`src/rtl/rram_phase_seq_vddl.sv`:
```
// ============================================================================
// Module  : rram_phase_seq_vddl
// Brief   : VDDL-domain read/write phase sequencer with programmable durations
// Revision: 1.0
// ============================================================================
`default_nettype none

module rram_phase_seq_vddl #(
    parameter int B_SIZE = 4,
    parameter int N_RD   = 2,
    parameter int CW     = 4
) (
    input  logic              clk_i,
    input  logic              rst_n_i,
    input  logic              start_i,
    input  logic              op_i,
    input  logic              abort_i,
    input  logic              dummy_en_i,
    input  logic [CW-1:0]     t_pre_i,
    input  logic [CW-1:0]     t_dvlp_i,
    input  logic [CW-1:0]     t_sa_i,
    input  logic [CW-1:0]     t_wr_i,
    input  logic [B_SIZE-1:0] sa_data_i,
    output logic              write_vddl_o,
    output logic              not_write_vddl_o,
    output logic [N_RD-1:0]   read_vddl_o,
    output logic [N_RD-1:0]   not_read_vddl_o,
    output logic              pre_l_o,
    output logic              dvlp_l_o,
    output logic              sa_en_l_o,
    output logic              bus_oe_o,
    output logic [B_SIZE-1:0] rd_data_o,
    output logic              busy_o,
    output logic              done_o
);

    typedef enum logic [2:0] {
        S_IDLE  = 3'd0,
        S_PRE   = 3'd1,
        S_DVLP  = 3'd2,
        S_SENSE = 3'd3,
        S_WR    = 3'd4,
        S_FIN   = 3'd5
    } state_t;

    localparam logic [CW-1:0] CNT_ONE = CW'(1);

    state_t            state_q, state_d;
    logic [CW-1:0]     cnt_q, cnt_d;
    logic [CW-1:0]     t_dvlp_q, t_dvlp_d;
    logic [CW-1:0]     t_sa_q, t_sa_d;
    logic [B_SIZE-1:0] rd_data_q, rd_data_d;

    // A zero duration is treated as one cycle, so the counter loads max(T,1)-1.
    function automatic logic [CW-1:0] load_val(input logic [CW-1:0] t);
        return (t == '0) ? '0 : (t - CNT_ONE);
    endfunction

    always_ff @(posedge clk_i or negedge rst_n_i) begin
        if (!rst_n_i) begin
            state_q   <= S_IDLE;
            cnt_q     <= '0;
            t_dvlp_q  <= '0;
            t_sa_q    <= '0;
            rd_data_q <= '0;
        end else begin
            state_q   <= state_d;
            cnt_q     <= cnt_d;
            t_dvlp_q  <= t_dvlp_d;
            t_sa_q    <= t_sa_d;
            rd_data_q <= rd_data_d;
        end
    end

    // The first phase loads straight from the inputs; later phases use latched copies.
    always_comb begin
        state_d   = state_q;
        cnt_d     = cnt_q;
        t_dvlp_d  = t_dvlp_q;
        t_sa_d    = t_sa_q;
        rd_data_d = rd_data_q;
        case (state_q)
            S_IDLE: begin
                if (start_i && dummy_en_i) begin
                    t_dvlp_d = t_dvlp_i;
                    t_sa_d   = t_sa_i;
                    if (op_i) begin
                        state_d = S_WR;
                        cnt_d   = load_val(t_wr_i);
                    end else begin
                        state_d = S_PRE;
                        cnt_d   = load_val(t_pre_i);
                    end
                end
            end
            S_PRE: begin
                if (cnt_q == '0) begin
                    state_d = S_DVLP;
                    cnt_d   = load_val(t_dvlp_q);
                end else begin
                    cnt_d = cnt_q - CNT_ONE;
                end
            end
            S_DVLP: begin
                if (cnt_q == '0) begin
                    state_d = S_SENSE;
                    cnt_d   = load_val(t_sa_q);
                end else begin
                    cnt_d = cnt_q - CNT_ONE;
                end
            end
            S_SENSE: begin
                if (cnt_q == '0) begin
                    state_d   = S_FIN;
                    rd_data_d = sa_data_i;
                end else begin
                    cnt_d = cnt_q - CNT_ONE;
                end
            end
            S_WR: begin
                if (cnt_q == '0) begin
                    state_d = S_FIN;
                end else begin
                    cnt_d = cnt_q - CNT_ONE;
                end
            end
            S_FIN:   state_d = S_IDLE;
            default: state_d = S_IDLE;
        endcase
        // Abort outranks expiry and suppresses the capture.
        if (abort_i && (state_q != S_IDLE)) begin
            state_d   = S_IDLE;
            cnt_d     = '0;
            rd_data_d = rd_data_q;
        end
    end

    logic w_rd_act, w_wr_act;
    assign w_rd_act = (state_q == S_PRE) || (state_q == S_DVLP) || (state_q == S_SENSE);
    assign w_wr_act = (state_q == S_WR);

    assign read_vddl_o      = {N_RD{dummy_en_i &  w_rd_act}};
    assign not_read_vddl_o  = {N_RD{dummy_en_i & ~w_rd_act}};
    assign write_vddl_o     = dummy_en_i &  w_wr_act;
    assign not_write_vddl_o = dummy_en_i & ~w_wr_act;
    assign pre_l_o          = dummy_en_i & (state_q == S_PRE);
    assign dvlp_l_o         = dummy_en_i & (state_q == S_DVLP);
    assign sa_en_l_o        = dummy_en_i & (state_q == S_SENSE);
    assign bus_oe_o         = dummy_en_i & (state_q == S_SENSE);
    assign rd_data_o        = rd_data_q;
    assign busy_o           = (state_q != S_IDLE);
    assign done_o           = (state_q == S_FIN);

endmodule

`default_nettype wire

```
`config.mk`:
```
export PLATFORM = ihp-sg13g2
export DESIGN_NAME = rram_phase_seq_vddl
export DESIGN_NICKNAME = d
export VERILOG_FILES = /design/src/rtl/rram_phase_seq_vddl.sv
export SDC_FILE = /design/constraint.sdc
export NUM_CORES = 1
export LEC_CHECK = 0
export ABC_AREA = 1
export BUFFER_PORTS_ARGS = -buffer_cell sg13g2_buf_1
export CAP_MARGIN = 15
export CORE_AREA = 20 20 86 89
export CTS_BUF_LIST = sg13g2_buf_8
export CTS_CLUSTER_DIAMETER = 200
export DETAILED_ROUTE_END_ITERATION = 10
export DIE_AREA = 0 0 106 109
export PLACE_DENSITY = 0.95
export SLEW_MARGIN = 10
export SYNTH_ARGS = -nofsm -noshare
export SYNTH_HDL_FRONTEND = slang
export SYNTH_SLANG_ARGS = --single-unit
export TNS_END_PERCENT = 100
```
`constraint.sdc`:
```
create_clock -name clk_i -period 2.4 [get_ports clk_i]
set_clock_uncertainty 0.15 [all_clocks]
set_input_delay 0.24 -clock clk_i [delete_from_list [all_inputs] [get_ports clk_i]]
set_output_delay 0.24 -clock clk_i [all_outputs]
set_load 0.01 [all_outputs]
```
* Word level (Yosys, flattened, before mapping)
Cells that the tools add are included.
Widths: inputs -> output; s select.
** Operators by class
- Bitwise operators :: 10
- Muxes and demuxes :: 18
- Add/sub/neg operators :: 5
- Equal/unequal tests :: 10
- Reductions and logical operators :: 17
** Operator list (count)
- $mux 4 :: 10
- $logic_not 4->1 :: 5
- $sub 4x1->4 const B :: 5
- $mux 3 :: 6
- $pmux 4 s4 :: 1
- $pmux 3 s4 :: 1
- $ne 3x3->1 const B :: 3
- $and 1x1->1 :: 7
- $eq 3x2->1 const B :: 2
- $eq 3x3->1 const B :: 2
- $reduce_and 3->1 :: 2
- $reduce_bool 5->1 :: 1
- $reduce_and 4->1 :: 1
- $eq 3x1->1 const B :: 1
- $logic_not 3->1 :: 1
- $ne 3x1->1 const B :: 1
- $ne 3x2->1 const B :: 1
- $not 1->1 :: 3
- $reduce_bool 3->1 :: 1
- $logic_and 1x1->1 :: 2
- $logic_or 1x1->1 :: 2
- $reduce_and 2->1 :: 1
- $reduce_or 2->1 :: 1
** Word-level totals
- Logic and storage cells :: 65
- Bits in registers :: 19
- Bits of input ports :: 26
- Output and inout port bits :: 16

* Logic depth before layout (Yosys ltp)
Gate-level depths: netlist of run 1.
- Depth after elaboration :: 6
- Depth in mapped cells :: 10
- Gate-level depth less buffers :: 10

* Least setup slack after synthesis of run 1
OpenSTA, ideal clock, no wires.
- Path kind :: flip-flop to flip-flop
- From :: register state_q[0]
- To :: register rd_data_q[0], in the netlist rd_data_o[0]
- Path buffers :: 0
- Setup slack :: 1.146 ns
- Arrival :: 0.986 ns
- Required time :: 2.132 ns
- Setup time :: 0.118 ns
- Clock period less this slack :: 1.254 ns
- Cell stages (with the launch flop) :: 8
- Cell sequence :: dfrbpq_1 nor2_2 nand2_2 inv_4 nor2_2 nor2_2 nand4_1 mux2_1
** Between the ends
- Cells in the longest elaborated chain, start to end :: 4
- Elaborated cells between the ends (all ways) :: 5
- Those cells by class :: eq/ne: 1; bitwise: 1; reduce/logical: 3
** RTL lines
- start: declaration :: RTL line 48 : state_t state_q, state_d;
- start signal: assignment :: RTL line 67 : state_q <= state_d;
- $reduce_bool 3->1
- named net busy_o :: RTL line 33 : output logic busy_o,
- $logic_and 1x1->1 :: RTL line 131 : if (abort_i && (state_q != S_IDLE)) begin
- $not 1->1 (no line)
- $reduce_and 3->1 (no line)
- end signal: assignment :: RTL line 71 : rd_data_q <= rd_data_d;
- end: declaration :: RTL line 52 : logic [B_SIZE-1:0] rd_data_q, rd_data_d;
The timed path passes the listed nets, and every way through them passes these cells.
A chain may end at the register's enable or synchronous reset.

* Final worst setup path of run 1
- From :: register cnt_q[0]
- To :: register rd_data_q[2], in the netlist rd_data_o[2]
** Between the ends
- Cells in the longest elaborated chain, start to end :: 2
** RTL lines
- start: declaration :: RTL line 49 : logic [CW-1:0] cnt_q, cnt_d;
- start signal: assignment :: RTL line 68 : cnt_q <= cnt_d;
- $logic_not 4->1 :: RTL line 113 : if (cnt_q == '0) begin
- $reduce_and 3->1 (no line)
No other way between the ends.

==> run_results.csv, run 1 <==
group,metric,value,unit
status,status,"complete, no violations",
logic_synthesis,synth_top_area_share,38.00,%
pwr,power.leakage,0.1019,uW
routing,ant_nets,0,
floorplan,tapCellCount,0,
clock_network,clockBufferDepth,2,
pwr,ir_drop,6.251,mV
logic_synthesis,yosysWarnings,1,
logic_synthesis,synth.most_common_cell,"nand2_1",
cells_and_area,final_net_count,272,
routing,metal3_length,1917,um
routing,dr_total_vias,1318,
routing,viasPerCell,5.380,
timing,setup_violations,0,
logic_synthesis,syn_area,2449,um2
pwr,powerDensity,549.7,nW/um2
pwr,total_power,1578,uW
logic_synthesis,syn_inst,198,
global_routing,overflow,0,
logic_synthesis,syn_avg_cell_area,12.37,um2
worst_setup_path,worstPathCellList,"nor2_2, nand3_1, nor2_2, nand4_1, mux2_1",
clock_network,cts_sinks,19,
routing,routed_wl,4839,um
global_routing,antenna_found_initial,0,
clock_network,htreeDepth,2,
timing,drv_fanout,0,
clock_network,insertion_delay,0.14,ns
routing,drtIter0Drc,69,
timing,grt_setup_unrepaired,"false",
worst_setup_path,critPathCaptureType,"register",
cells_and_area,drive_above_1_share,4.898,%
global_routing,gr-usage-all-layers,6.225,%
timing,fin_crit,1.423,ns
clock_network,root_buffer,"buf_8",
worst_setup_path,crit_buf_inv,0,
worst_setup_path,cpLargestDelayFamily,"simple AND/OR/NAND/NOR gates",
routing,drc,0,
cells_and_area,fin_util,67.93,%
worst_setup_path,worstPathRequired,2.27,ns
global_routing,first_global_vias,1315,
timing,setup_tns,0,ns
placed_design,portBuffers,41,
logic_synthesis,synthFlopType,"dfrbpq_1",
floorplan,die_x,106,um
run,cap_violations,0,
routing,wl_per_cell,19.75,um
worst_setup_path,cpMostUsedCell,"nor2_2",
floorplan,io-pin-count,42,
floorplan,core_area,4226,um2
timing,hold_viol_final,0,
floorplan,placementRows,17,
clock_network,postCtsSetupRepairBufs,0,
routing,dr.pass1.iters,4,
logic_synthesis,yosys-top-cells-area,"dfrbpq_1 (38%), nand2_1 (16%), nand3_1 (7.4%)",
timing,fmax,703.0,MHz
worst_setup_path,timing_worst_setup_path_type,"reg2reg",
timing,final_max_slew_viol_count,0,
worst_setup_path,critPathLaunchType,"register",
floorplan,fp.dieH,109,um
clock_network,cts_resized,0,
clock_network,clk_pin_slew,0.02,ns
worst_setup_path,cpPeakStageDelay,0.29,ns
cells_and_area,n_antenna_cell,0,
timing,tightest_slew,0.3221,ns
worst_setup_path,startpoint,"cnt_q[0]",
logic_synthesis,synth_common_cells,"nand2_1 (54), nor2_1 (24), inv_1 (22)",
worst_setup_path,path_max_fanout,5,
clock_network,cts_tree,"built",
worst_setup_path,worstPathArrival,1.29,ns
floorplan,die-area,11550,um2
routing,metal4_length,147,um
timing,min_period_over_period,59.27,%
placed_design,gp_congestion,0.5391,
routing,wirelength_metal2,2775,um
worst_setup_path,slowest_stage,"nand4_1",
floorplan,initial_core_util,57.96,%
placed_design,hpwlAfterDp,4129,um
hold_path,hold_path.class,"in2async",
cells_and_area,area_delta_synth_final,17.19,%
logic_synthesis,synth.largest_area_cell,"dfrbpq_1",
timing,worst_slew_margin_rel,87.15,%
global_routing,grt_max_degree,9,
logic_synthesis,postSynthNetCount,224,
worst_setup_path,rr_startpoint,"cnt_q[0]",
logic_synthesis,ys_types,22,
logic_synthesis,ys_seq_area_share,38.00,%
logic_synthesis,ys_seq_elements,19,
clock_network,cts_buffers,5,
global_routing,grt_pass1_wl,7855,um
clock_network,hold_buffers,0,
==> power breakdown <==
part           internal (uW)  switching (uW)  total [uW]
combinational            246             397         643
sequential               628            74.3         702
clock                    154            77.9         232
total                   1030             549        1580
==> per-stage QoR <==
step                      instance area, um2  cells  hold slack (ns)  worst slack, ns
final                                   2870    245           0.1242           0.9774
after global routing                    2870    245           0.1220           0.8302
after CTS                               2870    245           0.1180           0.9700
after detailed placement                2747    239           0.1388           0.9752
after global placement                  2747    239           0.1390            1.010
after floorplan                         2449    198           0.1214            1.146
==> cell usage in the layout (no fill, tap or decap), drive strengths merged <==
master / n
xnor2: 9
mux2: 6
dfrbpq: 19
nor3: 7
buf: 50
inv: 25
nand3: 20
nand2b: 1
a21o: 1
or2: 1
xor2: 1
o21ai: 7
nor2: 28
and2: 1
a21oi: 12
nand2: 55
nand4: 1
nor2b: 1
==> cell families after synthesis <==
kind of cell,after synthesis,share of synthesized area [%]
AOI/OAI and AO/OA,20,7.556
xor gates and xnor gates,10,5.926
buffers and inverters,28,6.815
DFF,19,38.00
muxes,6,4.444
and+or+nand+nor,115,37.26
==> final timing paths <==
check                      slack, ns  cells past startpoint           end
max in group asynchronous       1.45                      3     t_sa_q[0]
setup reg to reg                0.98                      5  rd_data_o[2]
setup / recovery                0.98                      5  rd_data_o[2]
hold reg to reg                 0.14                      2      cnt_q[2]
min in group clk_i              0.13                      3     t_sa_q[3]
hold / removal                  0.12                      1   t_dvlp_q[3]
==> routing by layer <==
metal | part of all wire, % | GRT usage (%)
Metal2 | 57 | 16.10
Metal5 | 0 | 0
Metal4 | 3.0 | 0.2452
Metal3 | 40 | 9.306
==> state kept, by name, indices dropped and copies added, names as in the netlist <==
| name | cells |
|---|---|
| cnt_q | 4 |
| t_dvlp_q | 4 |
| t_sa_q | 4 |
| rd_data_o | 4 |
| state_q | 3 |
==> final cells by class <==
cell class,instances,area (um2)
Clock buffer,5,117.9
Clock inverter,1,5.443
Fill cell,208,1355
Inverter,24,137.9
Multi-Input combinational cell,151,1352
Sequential cell,19,930.8
Timing Repair Buffer,45,326.6
==> worst reg2reg max path, stage delays in order, from the launching register on <==
cell and delay (ns):
dfrbpq_1 0.21, nor2_2 0.09, nand3_1 0.24, nor2_2 0.12, nand4_1 0.29, mux2_1 0.21
Note: power is estimated with default switching activity, not from simulation.
==> run 2, diff against run 1 <==
--- a/config.mk
+++ b/config.mk
@@ -8,12 +8,12 @@
 export ABC_AREA = 1
 export BUFFER_PORTS_ARGS = -buffer_cell sg13g2_buf_1
 export CAP_MARGIN = 15
-export CORE_AREA = 20 20 86 89
+export CORE_AREA = 20 20 92 95
 export CTS_BUF_LIST = sg13g2_buf_8
 export CTS_CLUSTER_DIAMETER = 200
 export DETAILED_ROUTE_END_ITERATION = 10
-export DIE_AREA = 0 0 106 109
-export PLACE_DENSITY = 0.95
+export DIE_AREA = 0 0 112 115
+export PLACE_DENSITY = 0.86
 export SLEW_MARGIN = 10
 export SYNTH_ARGS = -nofsm -noshare
 export SYNTH_HDL_FRONTEND = slang
==> constraint.sdc (replaced) <==
create_clock -name clk_i -period 1.29 [get_ports clk_i]
set_clock_uncertainty 0.15 [all_clocks]
set_input_delay 0.129 -clock clk_i [delete_from_list [all_inputs] [get_ports clk_i]]
set_output_delay 0.129 -clock clk_i [all_outputs]
set_load 0.01 [all_outputs]
==> run_results.csv, run 2 (synthesized netlist as in run 1, its figures left out) <==
group,metric,value,unit
timing,worst_slew_margin_rel,90.33,%
global_routing,metal3_usage,8.005,%
worst_setup_path,startpoint,"state_q[1]",
cells_and_area,fin_util,59.06,%
worst_setup_path,r2r-end,"rd_data_o[1]",
routing,wl_per_cell,19.66,um
clock_network,cts_buffers,5,
global_routing,first_global_vias,1391,
routing,ant_nets,0,
worst_setup_path,endpoint,"rd_data_o[1]",
worst_setup_path,critPathLaunchType,"register",
timing,tightest_slew,0.2425,ns
worst_setup_path,cpPeakStageDelay,0.20,ns
clock_network,clockBufferDepth,2,
placed_design,portBuffers,41,
routing,dr_total_vias,1406,
run,cap_violations,0,
routing,dr.pass1.iters,4,
cells_and_area,layout_commonest_cell,"buf_1",
cells_and_area,final_net_count,289,
timing,hold_viol_final,0,
timing,setup_ws,-0.008588,ns
timing,grt_setup_unrepaired,"true",
cells_and_area,seq_area,938.0,um2
timing,final_max_slew_viol_count,0,
worst_setup_path,cpMostUsedCell,"nor2_2",
status,status,"finished, violations left",
cells_and_area,n_antenna_cell,0,
worst_setup_path,rr_startpoint,"state_q[1]",
worst_setup_path,worst-path-stages,8,
status,violations,"negative setup slack",
floorplan,fp.dieH,115,um
worst_setup_path,slowest_stage,"dfrbpq_2",
worst_setup_path,critPathCaptureType,"register",
floorplan,placementRows,19,
routing,drtIter0Drc,78,
global_routing,grt_use_metal2,16.47,%
floorplan,io-pin-count,42,
cells_and_area,multi_input_area,1370,um2
timing,fin_crit,1.299,ns
worst_setup_path,cpLargestDelayFamily,"simple AND/OR/NAND/NOR gates",
global_routing,grt_pass1_wl,8179,um
global_routing,grt.metal4_usage,0,%
global_routing,antenna_found_initial,0,
pwr,ir_drop,8.739,mV
routing,metal4_length,198,um
timing,fmax,770.1,MHz
cells_and_area,area_delta_synth_final,23.85,%
timing,min_period_over_period,100.7,%
worst_setup_path,r2r_cells,8,
worst_setup_path,worstPathRequired,1.16,ns
routing,routed_wl,5151,um
clock_network,cts_tree,"built",
floorplan,initial_core_util,47.69,%
global_routing,grt_max_degree,9,
clock_network,hold_buffers,0,
routing,metal3_length,1954,um
floorplan,die_x,112,um
timing,hold_ws,0.01446,ns
timing,drv_fanout,0,
placed_design,gp_congestion,0.5278,
timing,setup_tns,-0.008588,ns
cells_and_area,drive_above_1_share,10.31,%
timing,setup_violations,1,
placed_design,hpwlAfterDp,4195,um
clock_network,clk_pin_slew,0.03,ns
clock_network,insertion_delay,0.14,ns
worst_setup_path,path_max_fanout,5,
floorplan,core_area,5137,um2
routing,viasPerCell,5.366,
clock_network,cts_sinks,19,
pwr,powerDensity,1030,nW/um2
floorplan,tapCellCount,0,
clock_network,root_buffer,"buf_8",
global_routing,busiest_layer,"Metal2",
global_routing,gr-usage-all-layers,5.792,%
worst_setup_path,timing_worst_setup_path_type,"reg2reg",
hold_path,hold_path.class,"in2reg",
cells_and_area,fillerInstances,289,
worst_setup_path,reg2reg_slack,-0.009,ns
worst_setup_path,worstPathCellList,"nor2_2, nand2_2, inv_4, nor2_2, nor2_2, nand4_1, buf_2, mux2_1",
routing,drc,0,
worst_setup_path,crit_buf_inv,2,
floorplan,die-area,12880,um2
cells_and_area,mostFrequentLayoutCells,"buf_1 (57), nand2_1 (52), inv_1 (22)",
worst_setup_path,worstPathArrival,1.17,ns
clock_network,htreeDepth,2,
routing,wirelength_metal2,2998,um
pwr,power.leakage,0.1473,uW
global_routing,overflow,0,
placed_design,post-place-ws,0.01711,ns
[run 2: cell types whose count changed in the layout (fill, tap and decap cells not counted), sizes merged]
cell	previous run	this run
buf	50	67
[run 2: worst min-delay path by stage]
stage               startpoint         to  slack [ns]  cells after the start
global placement      cnt_q[2]   cnt_q[2]        0.13                      2
detailed placement    cnt_q[2]   cnt_q[2]        0.14                      2
finish               t_sa_i[3]  t_sa_q[3]        0.01                      3
global route         t_sa_i[3]  t_sa_q[3]        0.02                      3
floorplan              rst_n_i   cnt_q[0]        0.08                      0
CTS                  t_sa_i[3]  t_sa_q[3]        0.01                      3
[run 2: worst register-to-register path, stage by stage (launching register included)]
cell and delay [ns]:
dfrbpq_2 0.20, nor2_2 0.12, nand2_2 0.14, inv_4 0.05, nor2_2 0.05, nor2_2 0.08, nand4_1 0.11, buf_2 0.14
mux2_1 0.15
[run 2: stage by stage]
stage	cells	instance area (um2)	total power, uW
after floorplan	198	2449	2168
after global placement	249	2823	2529
after detailed placement	249	2823	2557
after CTS	255	2947	3015
after global routing	262	3034	3366
final	262	3034	3125
[run 2: final cells by class]
cell class	instances	area share, %
Clock inverter	1	0.1794
Timing Repair Buffer	62	15.13
Clock buffer	5	3.888
Multi-Input combinational cell	151	45.16
Sequential cell	19	30.92
Inverter	24	4.725
[run 2: per-layer routing]
| metal | part of all wire [%] | vias up |
|---|---|---|
| Metal5 | 0 | - |
| Metal4 | 3.8 | 0 |
| Metal3 | 38 | 38 |
| Metal2 | 58 | 593 |
| Metal1 | - | 775 |
[run 2: repair_timing]
item / CTS / global route
resized for setup: 0 / 14
setup buffers: 0 / 7
setup endpoints to repair: 0 / 9
[run 2: power by group]
group	total, uW	internal (uW)	switching (uW)
combinational	1380	560	816
sequential	1300	1180	127
clock	444	287	157
total	3130	2020	1100
==> run 3, diff against run 2 <==
--- a/config.mk
+++ b/config.mk
@@ -13,6 +13,7 @@
 export CTS_CLUSTER_DIAMETER = 200
 export DETAILED_ROUTE_END_ITERATION = 10
 export DIE_AREA = 0 0 112 115
+export MAX_ROUTING_LAYER = Metal4
 export PLACE_DENSITY = 0.86
 export SLEW_MARGIN = 10
 export SYNTH_ARGS = -nofsm -noshare
==> run_results.csv, run 3 (synthesized netlist as in run 1, its figures left out) <==
group,metric,value,unit
routing,metal4_length,174,um
global_routing,grt_pass1_wl,8200,um
routing,routed_wl,5178,um
cells_and_area,fin_cells,262,
timing,min_period_over_period,100.1,%
cells_and_area,drive_above_1_share,10.31,%
worst_setup_path,timing_worst_setup_path_type,"reg2reg",
worst_setup_path,r2r-end,"rd_data_o[1]",
hold_path,min_to,"t_sa_q[3]",
clock_network,cts_sinks,19,
placed_design,hpwlAfterDp,4195,um
worst_setup_path,rr_startpoint,"state_q[1]",
floorplan,fp.dieH,115,um
placed_design,portBuffers,41,
clock_network,cts_tree,"built",
hold_path,min-delay-start,"t_sa_i[3]",
routing,dr.pass1.iters,4,
timing,grt_setup_unrepaired,"true",
worst_setup_path,path_max_fanout,5,
pwr,power.leakage,0.1473,uW
worst_setup_path,r2r_cells,8,
routing,viasPerCell,5.355,
placed_design,placed_cells,249,
worst_setup_path,critPathLaunchType,"register",
cells_and_area,area_delta_synth_final,23.85,%
worst_setup_path,reg2reg_slack,-0.0009,ns
clock_network,clockBufferDepth,2,
timing,setup_ws,-0.0008813,ns
placed_design,place_area,2823,um2
floorplan,tapCellCount,0,
global_routing,overflow,0,
floorplan,die-area,12880,um2
routing,metal3_length,1975,um
clock_network,htreeDepth,2,
hold_path,hold_path.class,"in2reg",
floorplan,placementRows,19,
clock_network,insertion_delay,0.14,ns
hold_path,hold_path_depth,3,
status,violations,"negative setup slack",
routing,drc,0,
cells_and_area,n_antenna_cell,0,
global_routing,gr-usage-all-layers,8.152,%
timing,fin_crit,1.291,ns
cells_and_area,final_net_count,289,
pwr,powerDensity,1030,nW/um2
placed_design,gp_congestion,0.6546,
run,cap_violations,0,
routing,wl_per_cell,19.76,um
timing,drv_fanout,0,
global_routing,first_global_vias,1402,
timing,tightest_slew,0.2371,ns
routing,wirelength_metal2,3028,um
clock_network,hold_buffers,0,
status,status,"finished, violations left",
cells_and_area,mostFrequentLayoutCells,"buf_1 (57), nand2_1 (52), inv_1 (22)",
timing,final_max_slew_viol_count,0,
worst_setup_path,critPathCaptureType,"register",
timing,fmax,774.7,MHz
floorplan,io-pin-count,42,
clock_network,cts_buffers,5,
floorplan,initial_core_util,47.69,%
clock_network,root_buffer,"buf_8",
timing,setup_violations,1,
clock_network,clk_pin_slew,0.03,ns
floorplan,core_area,5137,um2
cells_and_area,design_area,3034,um2
routing,ant_nets,0,
routing,drtIter0Drc,90,
worst_setup_path,worstPathArrival,1.16,ns
routing,routed.top_layer,"Metal4",
pwr,ir_drop,8.733,mV
cells_and_area,fin_util,59.06,%
global_routing,grt_max_degree,9,
timing,worst_slew_margin_rel,90.54,%
worst_setup_path,worstPathRequired,1.16,ns
cells_and_area,layout_commonest_cell,"buf_1",
floorplan,die_x,112,um
global_routing,antenna_found_initial,0,
routing,dr_total_vias,1403,
timing,hold_viol_final,0,
## run 3: per-stage QoR
step                hold WS (ns)  power [uW]  setup WS [ns]     TNS, ns
finish                   0.01391        3125     -0.0008813  -0.0008813
global route             0.01989        3367       -0.06419     -0.4013
CTS                     0.009523        3015      0.0009543           0
global placement          0.1343        2529        0.07746           0
detailed placement        0.1389        2557        0.01711           0
floorplan                0.07601        2168        0.03565           0
## run 3: critical path, stage by stage, from the launching register on
cell,delay [ns]
dfrbpq_2,0.19
nor2_2,0.12
nand2_2,0.14
inv_4,0.05
nor2_2,0.05
nor2_2,0.08
nand4_1,0.10
buf_2,0.13
mux2_1,0.15
## run 3: metal layers
layer   global-route usage [%]  vias up
Metal4                       0        0
Metal1                       -      771
Metal2                   16.51      589
Metal3                   8.005       43
Metal5                       -        -
## run 3: where the power goes
group,internal [uW],switching [uW],total (uW)
combinational,560,816,1380
sequential,1180,127,1300
clock,287,157,444
## run 3: repair_timing
action / CTS / global route
gates resized for setup: 0 / 14
setup endpoints to repair: 0 / 9
setup buffers: 0 / 7
## run 3: worst max-delay path by stage
| stage | from | end | slack (ns) | cells after the start |
|---|---|---|---|---|
| 2_1_floorplan | state_q[0] | rd_data_o[0] | 0.04 | 7 |
| 3_3_place_gp | state_q[0] | rd_data_o[2] | 0.08 | 8 |
| 3_5_place_dp | state_q[0] | rd_data_o[1] | 0.02 | 8 |
| 4_1_cts | state_q[2] | cnt_q[2] | 0.001 | 10 |
| 5_1_grt | state_q[1] | rd_data_o[1] | -0.06 | 8 |
| 6_report | state_q[1] | rd_data_o[1] | -0.0009 | 8 |
## run 3: layout make-up
class                      instances  area, um2
fill                             289       2103
inverter                          24      143.3
sequential                        19      938.0
clock inverter                     1      5.443
timing repair buffer              62      459.0
multi-input combinational        151       1370
clock buffer                       5      117.9
